--- src/rtl/mac_out_serializer_pkg.sv ---
// Shared constants for the MAC output serializer: precision-mode encodings,
// FSM state encoding and the mode sanitizer.
package mac_out_serializer_pkg;

  localparam logic [1:0] MAC_SINGLE = 2'b00;
  localparam logic [1:0] MAC_DUAL   = 2'b01;
  localparam logic [1:0] MAC_QUAD   = 2'b10;

  typedef enum logic {
    MAC_SER_IDLE = 1'b0,
    MAC_SER_SEND = 1'b1
  } mac_ser_state_e;

  // Reserved mode encodings frame like single precision.
  function automatic logic [1:0] mac_mode_sanitize(input logic [1:0] mode);
    logic [1:0] res;
    case (mode)
      MAC_DUAL: res = MAC_DUAL;
      MAC_QUAD: res = MAC_QUAD;
      default:  res = MAC_SINGLE;
    endcase
    return res;
  endfunction

endpackage

--- src/rtl/mac_ser_last_gen.sv ---
// Combinational end-of-result decision for the serializer: is beat 'cnt'
// the final beat of a result under precision 'mode'.
module mac_ser_last_gen
  import mac_out_serializer_pkg::*;
#(
  parameter int BEATS_PER_WORD = 2,
  parameter int CNT_W          = 3
) (
  input  logic [CNT_W-1:0] cnt,
  input  logic [1:0]       mode,
  output logic             last
);

  logic [31:0] group_s;

  // Result length in beats, then last on every group boundary.
  always_comb begin
    group_s = 32'(BEATS_PER_WORD);
    case (mode)
      MAC_DUAL: group_s = 32'(2 * BEATS_PER_WORD);
      MAC_QUAD: group_s = 32'(4 * BEATS_PER_WORD);
      default:  group_s = 32'(BEATS_PER_WORD);
    endcase
    last = (((32'(cnt) + 32'd1) % group_s) == 32'd0);
  end

endmodule

--- src/rtl/mac_out_serializer.sv ---
// Captures four accumulator words and streams them LSB-first as narrow beats
// over valid/ready. Optional out_parity port under MAC_OUT_SER_PARITY_EN.
module mac_out_serializer
  import mac_out_serializer_pkg::*;
#(
  parameter int MAC_MIN_WIDTH = 8,
  parameter int MAC_ACC_WIDTH = 4 * MAC_MIN_WIDTH,
  parameter int OUT_WIDTH     = MAC_ACC_WIDTH / 2
) (
  input  logic                     clk,
  input  logic                     rst,
  input  logic                     cap,
  input  logic [1:0]               mode,
  input  logic [MAC_ACC_WIDTH-1:0] in0,
  input  logic [MAC_ACC_WIDTH-1:0] in1,
  input  logic [MAC_ACC_WIDTH-1:0] in2,
  input  logic [MAC_ACC_WIDTH-1:0] in3,
  output logic [OUT_WIDTH-1:0]     out_data,
  output logic                     out_valid,
  input  logic                     out_ready,
  output logic                     out_last,
  output logic                     busy,
  output logic                     cap_drop
`ifdef MAC_OUT_SER_PARITY_EN
  ,
  output logic                     out_parity
`endif
);

  localparam int BEATS_PER_WORD = MAC_ACC_WIDTH / OUT_WIDTH;
  localparam int TOTAL_BEATS    = 4 * BEATS_PER_WORD;
  localparam int CNT_W          = $clog2(TOTAL_BEATS);
  localparam int SHIFT_W        = 4 * MAC_ACC_WIDTH;
  localparam logic [CNT_W-1:0] LAST_CNT = CNT_W'(TOTAL_BEATS - 1);

  mac_ser_state_e     state_r, state_nxt_s;
  logic [SHIFT_W-1:0] shift_r, shift_nxt_s;
  logic [CNT_W-1:0]   cnt_r, cnt_nxt_s;
  logic [1:0]         mode_r, mode_nxt_s;
  logic               out_last_r, last_nxt_s;
  logic               cap_drop_r, drop_nxt_s;
  logic               xfer_s, final_s;

`ifdef MAC_OUT_SER_PARITY_EN
  logic               out_parity_r;

  function automatic logic even_parity(input logic [OUT_WIDTH-1:0] data);
    return ^data;
  endfunction
`endif

  assign xfer_s  = (state_r == MAC_SER_SEND) && out_ready;
  assign final_s = (cnt_r == LAST_CNT);

  // Next-state, shift-register and drop decision.
  always_comb begin
    state_nxt_s = state_r;
    shift_nxt_s = shift_r;
    cnt_nxt_s   = cnt_r;
    mode_nxt_s  = mode_r;
    drop_nxt_s  = 1'b0;
    case (state_r)
      MAC_SER_IDLE: begin
        if (cap) begin
          state_nxt_s = MAC_SER_SEND;
          shift_nxt_s = {in3, in2, in1, in0};
          mode_nxt_s  = mac_mode_sanitize(mode);
          cnt_nxt_s   = {CNT_W{1'b0}};
        end else begin
          state_nxt_s = MAC_SER_IDLE;
        end
      end
      MAC_SER_SEND: begin
        if (xfer_s && final_s) begin
          // A capture on the closing edge chains the next stream with no bubble.
          if (cap) begin
            state_nxt_s = MAC_SER_SEND;
            shift_nxt_s = {in3, in2, in1, in0};
            mode_nxt_s  = mac_mode_sanitize(mode);
          end else begin
            state_nxt_s = MAC_SER_IDLE;
            shift_nxt_s = shift_r >> OUT_WIDTH;
          end
          cnt_nxt_s = {CNT_W{1'b0}};
        end else if (xfer_s) begin
          shift_nxt_s = shift_r >> OUT_WIDTH;
          cnt_nxt_s   = cnt_r + CNT_W'(1);
          drop_nxt_s  = cap;
        end else begin
          drop_nxt_s  = cap;
        end
      end
      default: begin
        state_nxt_s = MAC_SER_IDLE;
        shift_nxt_s = {SHIFT_W{1'b0}};
        cnt_nxt_s   = {CNT_W{1'b0}};
      end
    endcase
  end

  mac_ser_last_gen #(
    .BEATS_PER_WORD (BEATS_PER_WORD),
    .CNT_W          (CNT_W)
  ) u_last_gen (
    .cnt  (cnt_nxt_s),
    .mode (mode_nxt_s),
    .last (last_nxt_s)
  );

  // State and output registers; out_last is precomputed for the next beat.
  always_ff @(posedge clk or negedge rst) begin
    if (!rst) begin
      state_r    <= MAC_SER_IDLE;
      shift_r    <= {SHIFT_W{1'b0}};
      cnt_r      <= {CNT_W{1'b0}};
      mode_r     <= MAC_SINGLE;
      out_last_r <= 1'b0;
      cap_drop_r <= 1'b0;
    end else begin
      state_r    <= state_nxt_s;
      shift_r    <= shift_nxt_s;
      cnt_r      <= cnt_nxt_s;
      mode_r     <= mode_nxt_s;
      out_last_r <= (state_nxt_s == MAC_SER_SEND) && last_nxt_s;
      cap_drop_r <= drop_nxt_s;
    end
  end

`ifdef MAC_OUT_SER_PARITY_EN
  // Parity tracks the beat register so it holds under back-pressure too.
  always_ff @(posedge clk or negedge rst) begin
    if (!rst) begin
      out_parity_r <= 1'b0;
    end else begin
      out_parity_r <= even_parity(shift_nxt_s[OUT_WIDTH-1:0]);
    end
  end

  assign out_parity = out_parity_r;
`endif

  assign out_data  = shift_r[OUT_WIDTH-1:0];
  assign out_valid = (state_r == MAC_SER_SEND);
  assign busy      = (state_r == MAC_SER_SEND);
  assign out_last  = out_last_r;
  assign cap_drop  = cap_drop_r;

endmodule

--- config.mk ---
export PLATFORM = asap7
export DESIGN_NAME = mac_out_serializer
export DESIGN_NICKNAME = d
export VERILOG_FILES = /design/src/rtl/mac_out_serializer_pkg.sv /design/src/rtl/mac_ser_last_gen.sv /design/src/rtl/mac_out_serializer.sv
export SDC_FILE = /design/constraint.sdc
export NUM_CORES = 1
export LEC_CHECK = 0
export ABC_CLOCK_PERIOD_IN_PS = 260
export BUFFER_PORTS_ARGS = -buffer_cell BUFx2_ASAP7_75t_R
export CAP_MARGIN = 0
export CORE_ASPECT_RATIO = 0.9
export CORE_MARGIN = 0.75
export CORE_UTILIZATION = 51
export CORNER = TC
export DETAILED_ROUTE_END_ITERATION = 12
export HOLD_SLACK_MARGIN = 6.0
export PLACE_DENSITY = 0.8
export SYNTH_ARGS = -nofsm -noshare
export SYNTH_HDL_FRONTEND = slang
export SYNTH_SLANG_ARGS = --single-unit
--- constraint.sdc ---
# times in ps, capacitances in fF
create_clock -name clk -period 260 [get_ports clk]
set_clock_uncertainty 5 [all_clocks]
set_input_delay 52 -clock clk [delete_from_list [all_inputs] [get_ports clk]]
set_output_delay 52 -clock clk [all_outputs]
set_load 5 [all_outputs]
==> impl_metrics.xml, run 1 <==
<?xml version="1.0" encoding="UTF-8"?>
<metrics>
  <group name="placed_design">
    <metric name="post-dp-hpwl" unit="um">1700</metric>
    <metric name="place_congestion" unit="">0.562</metric>
    <metric name="placed_cells_incl_taps" unit="">1125</metric>
    <metric name="placement.io_buffers" unit="">153</metric>
  </group>
  <group name="critical_path">
    <metric name="startpoint_type" unit="">register</metric>
    <metric name="critical_path.reg2reg.startpoint" unit="">busy</metric>
    <metric name="crit_path_max_fanout" unit="">14</metric>
    <metric name="cp_cell_sequence" unit="">BUFx3, AO31x2, BUFx6f, NAND2x2, BUFx12f, BUFx6f, OA211x2, AOI21x1</metric>
    <metric name="crit_path_max_incr_delay" unit="ps">60</metric>
    <metric name="r2r_slack" unit="ps">-31</metric>
    <metric name="bufs_and_invs_on_worst_path" unit="">4</metric>
    <metric name="crit_arrival" unit="ps">349</metric>
    <metric name="crit_required" unit="ps">318</metric>
    <metric name="cpMostUsedCell" unit="">BUFx6f</metric>
    <metric name="crit_path_end_kind" unit="">register</metric>
    <metric name="r2r_cells" unit="">8</metric>
    <metric name="critical-path-top-delay-family" unit="">buffers and inverters</metric>
    <metric name="critical_path.reg2reg.endpoint" unit="">shift_r[50]</metric>
    <metric name="cp_slowest_cell" unit="">DFFASRHQNx1</metric>
    <metric name="startpoint_to_endpoint_class_of_the_critical_path" unit="">register to register</metric>
  </group>
  <group name="timing">
    <metric name="layout_setup_ws" unit="ps">-30.7</metric>
    <metric name="period_share" unit="">1.12</metric>
    <metric name="fmax" unit="MHz">3440</metric>
    <metric name="maxSlewHeadroom" unit="">0.634</metric>
    <metric name="hold_violations" unit="">0</metric>
    <metric name="worst_slew_pin_slew" unit="ps">117</metric>
    <metric name="setup-violations-final" unit="">131</metric>
    <metric name="final.min_clock_period" unit="ps">291</metric>
    <metric name="setup_repair_after_global_routing_missed_its_margin" unit="">yes</metric>
    <metric name="slew_violations" unit="">0</metric>
    <metric name="fin_hold_ws" unit="ps">7.11</metric>
  </group>
  <group name="clock_tree">
    <metric name="cts.clk_slew.worst_paths" unit="ps">16</metric>
    <metric name="clock_tree.htree_level_count" unit="">4</metric>
    <metric name="cts_tree" unit="">built</metric>
    <metric name="cts_root_buffer" unit="">BUFx4</metric>
    <metric name="numClockSinks" unit="">136</metric>
    <metric name="cts_made_buffers" unit="">17</metric>
    <metric name="insertion_delay" unit="ps">84</metric>
    <metric name="clock_tree.buffer_depth" unit="">2</metric>
  </group>
  <group name="synthesis">
    <metric name="synth-xor-area-share" unit="">0.00593</metric>
    <metric name="synth_comb_area_leader" unit="">compound AO/OA/AOI/OAI gates</metric>
    <metric name="number_of_synthesized_register_bits" unit="">136</metric>
    <metric name="synth-seq-area-share" unit="">0.477</metric>
    <metric name="synthCells" unit="">780</metric>
    <metric name="yosys.area_share.simple" unit="">0.0274</metric>
    <metric name="synthDistinctLibCells" unit="">25</metric>
    <metric name="ys_warn_count" unit="">1</metric>
    <metric name="fraction_of_the_mapped_netlist_area_in_compound_gates" unit="">0.359</metric>
    <metric name="synth_fa_ha_area_frac" unit="">0</metric>
    <metric name="avgSynthCellArea" unit="sq um">0.139</metric>
    <metric name="synth_area" unit="sq um">108</metric>
  </group>
  <group name="min_path">
    <metric name="worst_hold_path.endpoint" unit="">shift_r[34]</metric>
    <metric name="hp-class" unit="">input port to register</metric>
    <metric name="holdPathStages" unit="">4</metric>
    <metric name="min_from" unit="">in1[2]</metric>
  </group>
  <group name="die">
    <metric name="placementRows" unit="">50</metric>
    <metric name="starting_density" unit="">0.522</metric>
    <metric name="top_level_ports" unit="">154</metric>
    <metric name="full_die_area" unit="sq um">258</metric>
    <metric name="die_h" unit="um">15.3</metric>
    <metric name="die_x" unit="um">16.8</metric>
    <metric name="core_area" unit="sq um">207</metric>
  </group>
  <group name="layout">
    <metric name="antennaDiodeCount" unit="">0</metric>
    <metric name="filler_cell_count" unit="">977</metric>
    <metric name="layout_common_cells" unit="">269 x BUFx2, 155 x INVx1, 136 x DFFASRHQNx1, 136 x TIEHIx1, 132 x AO21x1</metric>
    <metric name="layout.cells.most_common" unit="">BUFx2</metric>
    <metric name="area_occupied_by_registers" unit="sq um">51.6</metric>
    <metric name="final_layout_size_suffix_gt1_frac" unit="">0.412</metric>
    <metric name="layout-area-overhead-vs-synth" unit="%">33.2</metric>
    <metric name="multi_input_area" unit="sq um">42.8</metric>
    <metric name="final-instance-count-excl-fill" unit="">1293</metric>
    <metric name="nets" unit="">1314</metric>
  </group>
  <group name="routing">
    <metric name="routedLengthm2" unit="um">864</metric>
    <metric name="drt_pre_antenna_iters" unit="">4</metric>
    <metric name="dr_wl_m4" unit="um">383</metric>
    <metric name="ant_nets" unit="">0</metric>
    <metric name="vias" unit="">8912</metric>
    <metric name="route.detailed.wl_per_inst" unit="um">2.07</metric>
    <metric name="drt-total-wl" unit="um">2680</metric>
    <metric name="route.detailed.drc" unit="">0</metric>
    <metric name="m3RoutedLength" unit="um">1360</metric>
    <metric name="vias_per_cell" unit="">6.89</metric>
    <metric name="drt_iter0_markers" unit="">310</metric>
  </group>
  <group name="outcome">
    <metric name="failed_checks" unit="">negative setup slack</metric>
    <metric name="run_status" unit="">finished with violations</metric>
  </group>
  <group name="global_routing">
    <metric name="grt.overflow.total" unit="">0</metric>
    <metric name="grt_max_degree" unit="">64</metric>
    <metric name="wire_length_of_the_first_global_routing_pass" unit="um">3980</metric>
    <metric name="grt_pass1_vias" unit="">7929</metric>
    <metric name="grt_usage" unit="">0.122</metric>
  </group>
  <group name="pwr">
    <metric name="total_leakage_power" unit="nW">108</metric>
    <metric name="power" unit="mW">3.18</metric>
    <metric name="power.ir.vdd_worst" unit="mV">7.82</metric>
    <metric name="cellPowerDensity" unit="nW/um^2">22100</metric>
  </group>
  <group name="run">
    <metric name="max_cap_violations" unit="">0</metric>
  </group>
</metrics>
==> logic make-up (layout without fill, tap and decap cells) <==
logic type / after synthesis / count (layout)
AOI/OAI and AO/OA: 365 / 365
xor gates and xnor gates: 4 / 4
buffers and inverters: 241 / 518
DFF: 136 / 136
other: 1 / 136
and+or+nand+nor: 33 / 34
==> Yosys cell counts, drive strengths merged <==
| master | number | area (sq um) |
|---|---|---|
| AND2 | 4 | 0.350 |
| AND3 | 19 | 1.66 |
| AND4 | 1 | 0.102 |
| AO21 | 133 | 11.6 |
| AO31 | 1 | 0.233 |
| AO32 | 1 | 0.117 |
| AOI21 | 114 | 13.3 |
| BUF | 85 | 7.23 |
| DFFASRHQN | 136 | 51.6 |
| INV | 156 | 6.84 |
| NAND2 | 2 | 0.233 |
| NOR2 | 3 | 0.262 |
| OA211 | 114 | 13.3 |
| OAI21 | 1 | 0.117 |
| OAI22 | 1 | 0.146 |
| OR2 | 3 | 0.262 |
| OR3 | 1 | 0.0875 |
| TIEHI | 1 | 0.0437 |
| XNOR2 | 3 | 0.481 |
| XOR2 | 1 | 0.160 |
==> routing by layer <==
| metal | track usage | up-vias | part of all wire |
|---|---|---|---|
| M7 | 0 | - | 0 |
| M6 | 0 | 0 | 0.00037 |
| M5 | 0.0267 | 2 | 0.025 |
| M4 | 0.0353 | 96 | 0.14 |
| M3 | 0.245 | 768 | 0.51 |
| M2 | 0.288 | 4767 | 0.32 |
| M1 | - | 3279 | - |
==> sequential cells by signal, summed over array words and instances, names as in the netlist <==
name	cells
out_last	1
cap_drop	1
busy	1
mode_r	2
cnt_r	3
shift_r	128
==> cell type report <==
| class | count | area share |
|---|---|---|
| Clock inverter | 11 | 0.00861 |
| Multi-Input combinational cell | 403 | 0.297 |
| Timing Repair Buffer | 330 | 0.198 |
| Sequential cell | 136 | 0.358 |
| Clock buffer | 21 | 0.0289 |
| Tap cell | 100 | 0.0202 |
| Inverter | 156 | 0.0476 |
| Tie cell | 136 | 0.0413 |
==> worst max-delay path by stage <==
stage,startpoint,to,cells after the start
after floorplan,busy,shift_r[59],7
after global placement,busy,shift_r[26],5
after detailed placement,busy,shift_r[23],5
after CTS,busy,shift_r[23],7
after global routing,busy,shift_r[50],8
final,busy,shift_r[50],8
==> report_power, final <==
part	internal [mW]	switching (mW)	total (mW)	leakage, nW
Combinational	0.708	0.638	1.35	76.1
Clock	0.352	0.276	0.627	7.43
Sequential	0.992	0.218	1.21	24.6
Total	2.05	1.13	3.18	108
==> worst min-delay path, cell delays in order <==
cell	delay, ps
BUFx2	15
INVx1	7
OA211x2	26
AOI21x1	9
==> per-stage QoR <==
stage                      util  setup WS, ps  setup TNS, ps  cell area (sq um)
after floorplan               -         -12.6          -1316                114
after global placement    0.609         -8.69           -415                126
after detailed placement  0.609         -12.9           -750                126
after CTS                 0.679         -16.1          -1355                141
after global routing      0.696         -35.9          -3832                144
final                     0.696         -30.7          -3060                144
==> what timing repair did <==
action	CTS	global route
hold endpoints to repair	124	14
cloned	1	9
setup buffers	4	4
hold buffers	105	13
setup endpoints to repair	122	132
gates resized for setup	23	24
pin swaps	11	15
No activity file was read; power rests on OpenSTA's default activity.
==> run 2, diff against run 1 <==
- REMOVE_ABC_BUFFERS: unset -> 1
==> run 2 against run 1 <==
The flow still finishes with violations (negative setup slack). Fmax is 1.4% higher. Largest power group unchanged. Final area up 3.0%. Clock-buffer cell count shrank 1. Die area did not move. Highest routed layer is now M5. Global-route usage is 0.77 points lower. Combinational power grew 5%. Wire length is 6.8% lower. Utilization grew 2.1 points.
==> impl_metrics.xml, run 2 (synthesis results as in run 1) <==
<?xml version="1.0" encoding="UTF-8"?>
<metrics>
  <group name="outcome">
    <metric name="run_status" unit="">finished with violations</metric>
    <metric name="failed_checks" unit="">negative setup slack</metric>
  </group>
  <group name="die">
    <metric name="placementRows" unit="">50</metric>
    <metric name="core_area" unit="sq um">207</metric>
    <metric name="die_h" unit="um">15.3</metric>
    <metric name="die_x" unit="um">16.8</metric>
    <metric name="starting_density" unit="">0.522</metric>
    <metric name="full_die_area" unit="sq um">258</metric>
    <metric name="top_level_ports" unit="">154</metric>
  </group>
  <group name="timing">
    <metric name="slew_violations" unit="">0</metric>
    <metric name="setup_repair_after_global_routing_missed_its_margin" unit="">yes</metric>
    <metric name="finalSetupTns" unit="ps">-2162</metric>
    <metric name="setup-violations-final" unit="">116</metric>
    <metric name="hold_violations" unit="">0</metric>
    <metric name="fmax" unit="MHz">3490</metric>
    <metric name="worst_slew_pin_slew" unit="ps">133</metric>
    <metric name="period_share" unit="">1.10</metric>
    <metric name="maxSlewHeadroom" unit="">0.584</metric>
    <metric name="final.min_clock_period" unit="ps">287</metric>
    <metric name="layout_setup_ws" unit="ps">-26.6</metric>
  </group>
  <group name="min_path">
    <metric name="hp-class" unit="">input port to register</metric>
  </group>
  <group name="clock_tree">
    <metric name="numClockSinks" unit="">136</metric>
    <metric name="cts_made_buffers" unit="">17</metric>
    <metric name="clock_tree.buffer_depth" unit="">2</metric>
    <metric name="cts.clk_slew.worst_paths" unit="ps">16</metric>
    <metric name="cts_root_buffer" unit="">BUFx4</metric>
    <metric name="cts_tree" unit="">built</metric>
    <metric name="insertion_delay" unit="ps">84</metric>
    <metric name="clock_tree.htree_level_count" unit="">4</metric>
  </group>
  <group name="global_routing">
    <metric name="grt_max_degree" unit="">44</metric>
    <metric name="use_m4" unit="">0.0326</metric>
    <metric name="grt.overflow.total" unit="">0</metric>
    <metric name="global_routing_s_busiest_layer" unit="">M2</metric>
    <metric name="globalRoutem2Util" unit="">0.258</metric>
    <metric name="wire_length_of_the_first_global_routing_pass" unit="um">3850</metric>
    <metric name="global_route.usage.m3" unit="">0.239</metric>
    <metric name="grt_pass1_vias" unit="">8304</metric>
    <metric name="grt_usage" unit="">0.114</metric>
  </group>
  <group name="placed_design">
    <metric name="placed_cells_incl_taps" unit="">1134</metric>
    <metric name="post-dp-hpwl" unit="um">1530</metric>
    <metric name="place_congestion" unit="">0.544</metric>
    <metric name="placement.io_buffers" unit="">153</metric>
  </group>
  <group name="layout">
    <metric name="nets" unit="">1354</metric>
    <metric name="registers_with_the_most_flip_flops" unit="">shift_r: 128 flops, cnt_r: 3 flops, mode_r: 2 flops</metric>
    <metric name="final-instance-count-excl-fill" unit="">1333</metric>
    <metric name="final_layout_size_suffix_gt1_frac" unit="">0.432</metric>
    <metric name="largest_register_ff_count" unit="">128</metric>
    <metric name="layout.cells.most_common" unit="">BUFx2</metric>
    <metric name="largest_register" unit="">shift_r</metric>
    <metric name="filler_cell_count" unit="">976</metric>
    <metric name="layout_common_cells" unit="">279 x BUFx2, 154 x INVx1, 136 x DFFASRHQNx1, 136 x TIEHIx1, 132 x AO21x1</metric>
    <metric name="layout-area-overhead-vs-synth" unit="%">37.2</metric>
    <metric name="antennaDiodeCount" unit="">0</metric>
  </group>
  <group name="critical_path">
    <metric name="cp_cell_sequence" unit="">BUFx3, AND2x2, AO21x2, BUFx12f, OA211x2, AOI21x1</metric>
    <metric name="crit_arrival" unit="ps">345</metric>
    <metric name="crit_path_max_fanout" unit="">41</metric>
    <metric name="startpoint_to_endpoint_class_of_the_critical_path" unit="">register to register</metric>
    <metric name="crit_required" unit="ps">318</metric>
    <metric name="critical-path-top-delay-family" unit="">compound AO/OA/AOI/OAI gates</metric>
    <metric name="bufs_and_invs_on_worst_path" unit="">2</metric>
    <metric name="r2r_slack" unit="ps">-27</metric>
    <metric name="startpoint_type" unit="">register</metric>
    <metric name="cp_slowest_cell" unit="">DFFASRHQNx1</metric>
    <metric name="crit_path_end_kind" unit="">register</metric>
    <metric name="crit_path_max_incr_delay" unit="ps">62</metric>
  </group>
  <group name="run">
    <metric name="max_cap_violations" unit="">0</metric>
  </group>
  <group name="pwr">
    <metric name="cellPowerDensity" unit="nW/um^2">21800</metric>
    <metric name="total_leakage_power" unit="nW">116</metric>
    <metric name="power.ir.vdd_worst" unit="mV">9.93</metric>
  </group>
  <group name="routing">
    <metric name="vias" unit="">8927</metric>
    <metric name="ant_nets" unit="">0</metric>
    <metric name="route.detailed.drc" unit="">0</metric>
    <metric name="drt_pre_antenna_iters" unit="">4</metric>
    <metric name="vias_per_cell" unit="">6.70</metric>
    <metric name="drt-total-wl" unit="um">2490</metric>
    <metric name="drt_iter0_markers" unit="">332</metric>
    <metric name="route.detailed.wl_per_inst" unit="um">1.87</metric>
  </group>
</metrics>
==> run 2: layout make-up <==
| type | count | area (sq um) | area share |
|---|---|---|---|
| sequential | 136 | 51.6 | 0.348 |
| multi-input combinational | 402 | 42.6 | 0.287 |
| timing repair buffer | 371 | 33.2 | 0.224 |
| inverter | 156 | 6.85 | 0.0462 |
| tie | 136 | 5.95 | 0.0401 |
| clock buffer | 20 | 3.95 | 0.0266 |
| tap | 100 | 2.92 | 0.0197 |
| clock inverter | 12 | 1.30 | 0.00875 |
==> run 2: metal layers <==
layer / wire length (um) / share of wire
M2: 824 / 0.33
M3: 1310 / 0.52
M4: 292 / 0.12
M5: 71 / 0.028
M6: 0 / 0
M7: 0 / 0
==> run 2: repair_timing <==
item	4_1_cts	5_1_grt
gates cloned	0	11
setup buffers	2	22
resized for setup	15	55
hold buffers	130	2
pin swaps	9	26
endpoints found under the setup margin	131	135
hold endpoints to repair	155	7
==> run 2: path summary, 6_finish.rpt <==
check | end | depth (start not counted) | from
min in group asynchronous | shift_r[81] | 4 | rst
worst max register to register | shift_r[70] | 6 | busy
worst min register to register | shift_r[26] | 1 | shift_r[26]
worst min-delay path | busy | 3 | cap
worst max-delay path | shift_r[70] | 6 | busy
max in group asynchronous | shift_r[39] | 4 | rst
==> run 2: power by group <==
part | leakage (nW) | total (mW) | internal, mW | switching (mW)
Combinational | 84.1 | 1.42 | 0.778 | 0.642
Clock | 7.18 | 0.611 | 0.337 | 0.274
Sequential | 24.6 | 1.20 | 0.992 | 0.205
Total | 116 | 3.23 | 2.11 | 1.12
==> run 2: tightest hold or removal path, stage by stage <==
cell and delay [ps]:
BUFx2 25, INVx1 24, NAND2x1 12
==> run 2: stage by stage <==
step	utilization	setup slack [ps]	instance area [sq um]	hold slack (ps)	power [mW]
after global routing	0.716	-30.1	148	6.29	3.33
after detailed placement	0.614	-20.1	127	52.8	2.44
after CTS	0.689	-18.8	143	6.26	3.09
after floorplan	-	-440	107	25.8	2.15
after global placement	0.614	-15.7	127	52.1	2.42
final	0.716	-26.6	148	10.9	3.23
==> run 3, diff against run 2 <==
- BUFFER_PORTS_ARGS: -buffer_cell BUFx2_ASAP7_75t_R -> -buffer_cell BUFx4_ASAP7_75t_R
- CORE_UTILIZATION: 51 -> 53
- CTS_BUF_LIST: unset -> BUFx4_ASAP7_75t_R
- PLACE_DENSITY: 0.8 -> 0.83
==> run 3 against run 2 <==
The run still ends with negative setup slack unresolved. Combinational power down 3%. Total power down 8.5%. Utilization down 1.5 points. Non-clock buffer count down 138. Clock-buffer cell count down 2. First-iteration DRC count down 27%. Die area down 3.4%. Largest power group unchanged.
==> impl_metrics.xml, run 3 (synthesis results as in run 1) <==
<?xml version="1.0" encoding="UTF-8"?>
<metrics>
  <group name="layout">
    <metric name="layout-area-overhead-vs-synth" unit="%">28.9</metric>
    <metric name="nets" unit="">1217</metric>
    <metric name="layout.cells.most_common" unit="">BUFx4</metric>
    <metric name="finalInstanceArea" unit="sq um">139</metric>
    <metric name="registers_with_the_most_flip_flops" unit="">shift_r: 128 flops, cnt_r: 3 flops, mode_r: 2 flops</metric>
    <metric name="antennaDiodeCount" unit="">0</metric>
    <metric name="final_layout_size_suffix_gt1_frac" unit="">0.360</metric>
    <metric name="largest_register_ff_count" unit="">128</metric>
    <metric name="layout_common_cells" unit="">169 x BUFx4, 155 x INVx1, 136 x DFFASRHQNx1, 136 x TIEHIx1, 132 x AO21x1</metric>
    <metric name="largest_register" unit="">shift_r</metric>
  </group>
  <group name="min_path">
    <metric name="hp-class" unit="">input port to register</metric>
  </group>
  <group name="global_routing">
    <metric name="grt.overflow.total" unit="">0</metric>
    <metric name="grt_usage" unit="">0.106</metric>
    <metric name="grt_pass1_vias" unit="">7625</metric>
    <metric name="wire_length_of_the_first_global_routing_pass" unit="um">3530</metric>
    <metric name="grt_max_degree" unit="">63</metric>
  </group>
  <group name="routing">
    <metric name="vias_per_cell" unit="">6.99</metric>
    <metric name="drt_iter0_markers" unit="">244</metric>
    <metric name="route.detailed.drc" unit="">0</metric>
    <metric name="drt-total-wl" unit="um">2260</metric>
    <metric name="vias" unit="">8347</metric>
    <metric name="drt_pre_antenna_iters" unit="">4</metric>
    <metric name="ant_nets" unit="">0</metric>
    <metric name="route.detailed.wl_per_inst" unit="um">1.89</metric>
  </group>
  <group name="die">
    <metric name="die_x" unit="um">16.6</metric>
    <metric name="core_area" unit="sq um">199</metric>
    <metric name="placementRows" unit="">49</metric>
    <metric name="die_h" unit="um">15.0</metric>
    <metric name="starting_density" unit="">0.544</metric>
    <metric name="top_level_ports" unit="">154</metric>
    <metric name="full_die_area" unit="sq um">249</metric>
  </group>
  <group name="timing">
    <metric name="setup_repair_after_global_routing_missed_its_margin" unit="">yes</metric>
    <metric name="fin_hold_ws" unit="ps">10.3</metric>
    <metric name="finalSetupTns" unit="ps">-2349</metric>
    <metric name="final.min_clock_period" unit="ps">298</metric>
    <metric name="period_share" unit="">1.15</metric>
    <metric name="hold_violations" unit="">0</metric>
    <metric name="worst_slew_pin_slew" unit="ps">197</metric>
    <metric name="setup-violations-final" unit="">131</metric>
    <metric name="layout_setup_ws" unit="ps">-38.5</metric>
    <metric name="slew_violations" unit="">0</metric>
    <metric name="maxSlewHeadroom" unit="">0.384</metric>
    <metric name="fmax" unit="MHz">3350</metric>
  </group>
  <group name="critical_path">
    <metric name="cp_slowest_cell" unit="">DFFASRHQNx1</metric>
    <metric name="crit_path_max_fanout" unit="">61</metric>
    <metric name="critical-path-top-delay-family" unit="">buffers and inverters</metric>
    <metric name="crit_required" unit="ps">322</metric>
    <metric name="startpoint_type" unit="">register</metric>
    <metric name="crit_path_end_kind" unit="">register</metric>
    <metric name="crit_arrival" unit="ps">360</metric>
    <metric name="startpoint_to_endpoint_class_of_the_critical_path" unit="">register to register</metric>
    <metric name="bufs_and_invs_on_worst_path" unit="">4</metric>
    <metric name="r2r_slack" unit="ps">-38</metric>
    <metric name="cp_cell_sequence" unit="">BUFx3, INVx2, BUFx6f, AOI21x1, BUFx24, AO21x1</metric>
    <metric name="crit_path_max_incr_delay" unit="ps">63</metric>
  </group>
  <group name="placed_design">
    <metric name="placement.io_buffers" unit="">153</metric>
    <metric name="post-dp-hpwl" unit="um">1480</metric>
    <metric name="place_congestion" unit="">0.536</metric>
    <metric name="place_area" unit="sq um">131</metric>
    <metric name="post-place-ws" unit="ps">-19.6</metric>
  </group>
  <group name="clock_tree">
    <metric name="numClockSinks" unit="">136</metric>
    <metric name="clock_tree.htree_level_count" unit="">4</metric>
    <metric name="insertion_delay" unit="ps">74</metric>
    <metric name="cts_root_buffer" unit="">BUFx4</metric>
    <metric name="cts_made_buffers" unit="">17</metric>
    <metric name="cts_tree" unit="">built</metric>
    <metric name="clock_tree.buffer_depth" unit="">2</metric>
    <metric name="cts.clk_slew.worst_paths" unit="ps">24</metric>
  </group>
  <group name="outcome">
    <metric name="failed_checks" unit="">negative setup slack</metric>
    <metric name="run_status" unit="">finished with violations</metric>
  </group>
  <group name="pwr">
    <metric name="power.ir.vdd_worst" unit="mV">7.71</metric>
    <metric name="cellPowerDensity" unit="nW/um^2">21200</metric>
    <metric name="total_leakage_power" unit="nW">106</metric>
  </group>
  <group name="run">
    <metric name="max_cap_violations" unit="">0</metric>
  </group>
</metrics>
[run 3: cell types whose count changed in the layout (fill, tap and decap cells not counted), sizes merged]
cell	before	now
AND2	4	5
BUF	391	251
CKINVDC	1	0
INV	167	170
[run 3: what timing repair did]
item	in CTS	in global routing
endpoints found under the hold margin	31	6
hold buffers	9	6
cloned	0	9
gates resized for setup	9	34
pin swaps	4	29
endpoints found under the setup margin	130	131
setup buffers	0	12
[run 3: through the flow]
stage	utilization	cells	total power [mW]
floorplan	-	830	2.15
finish	0.702	1194	2.95
global route	0.702	1194	3.06
CTS	0.678	1167	2.84
detailed placement	0.659	1126	2.47
global placement	0.659	1126	2.45
[run 3: tightest hold or removal path: stages]
cell and delay, ps:
BUFx4 22, AND3x1 15, AO21x1 17
[run 3: area by class of cell]
class	count	area, sq um
Clock buffer	18	1.84
Clock inverter	14	1.04
Fill cell	997	59.3
Inverter	156	6.84
Multi-Input combinational cell	403	42.8
Sequential cell	136	51.6
Tap cell	98	2.86
Tie cell	136	5.95
Timing Repair Buffer	233	26.5
[run 3: power breakdown]
group | internal (mW) | switching (mW)
logic | 0.766 | 0.618
clock network | 0.144 | 0.236
registers | 0.987 | 0.201
[run 3: worst paths after layout]
check	from	end	cells after the start
min in group asynchronous	rst	shift_r[52]	3
worst max register to register	busy	shift_r[63]	6
worst min-delay path	in3[28]	shift_r[124]	3
worst max-delay path	busy	shift_r[63]	6
worst min register to register	shift_r[1]	shift_r[1]	1
max in group asynchronous	rst	shift_r[78]	3
[run 3: per-layer routing]
layer / share of wire / wire, um / global-route usage / vias to the layer above
M1: - / - / - / 3085
M2: 0.35 / 798 / 0.246 / 4556
M3: 0.51 / 1150 / 0.216 / 613
M4: 0.10 / 235 / 0.0260 / 93
M5: 0.033 / 74 / 0.0332 / 0
M6: 0 / 0 / 0 / 0
M7: 0 / 0 / 0 / -
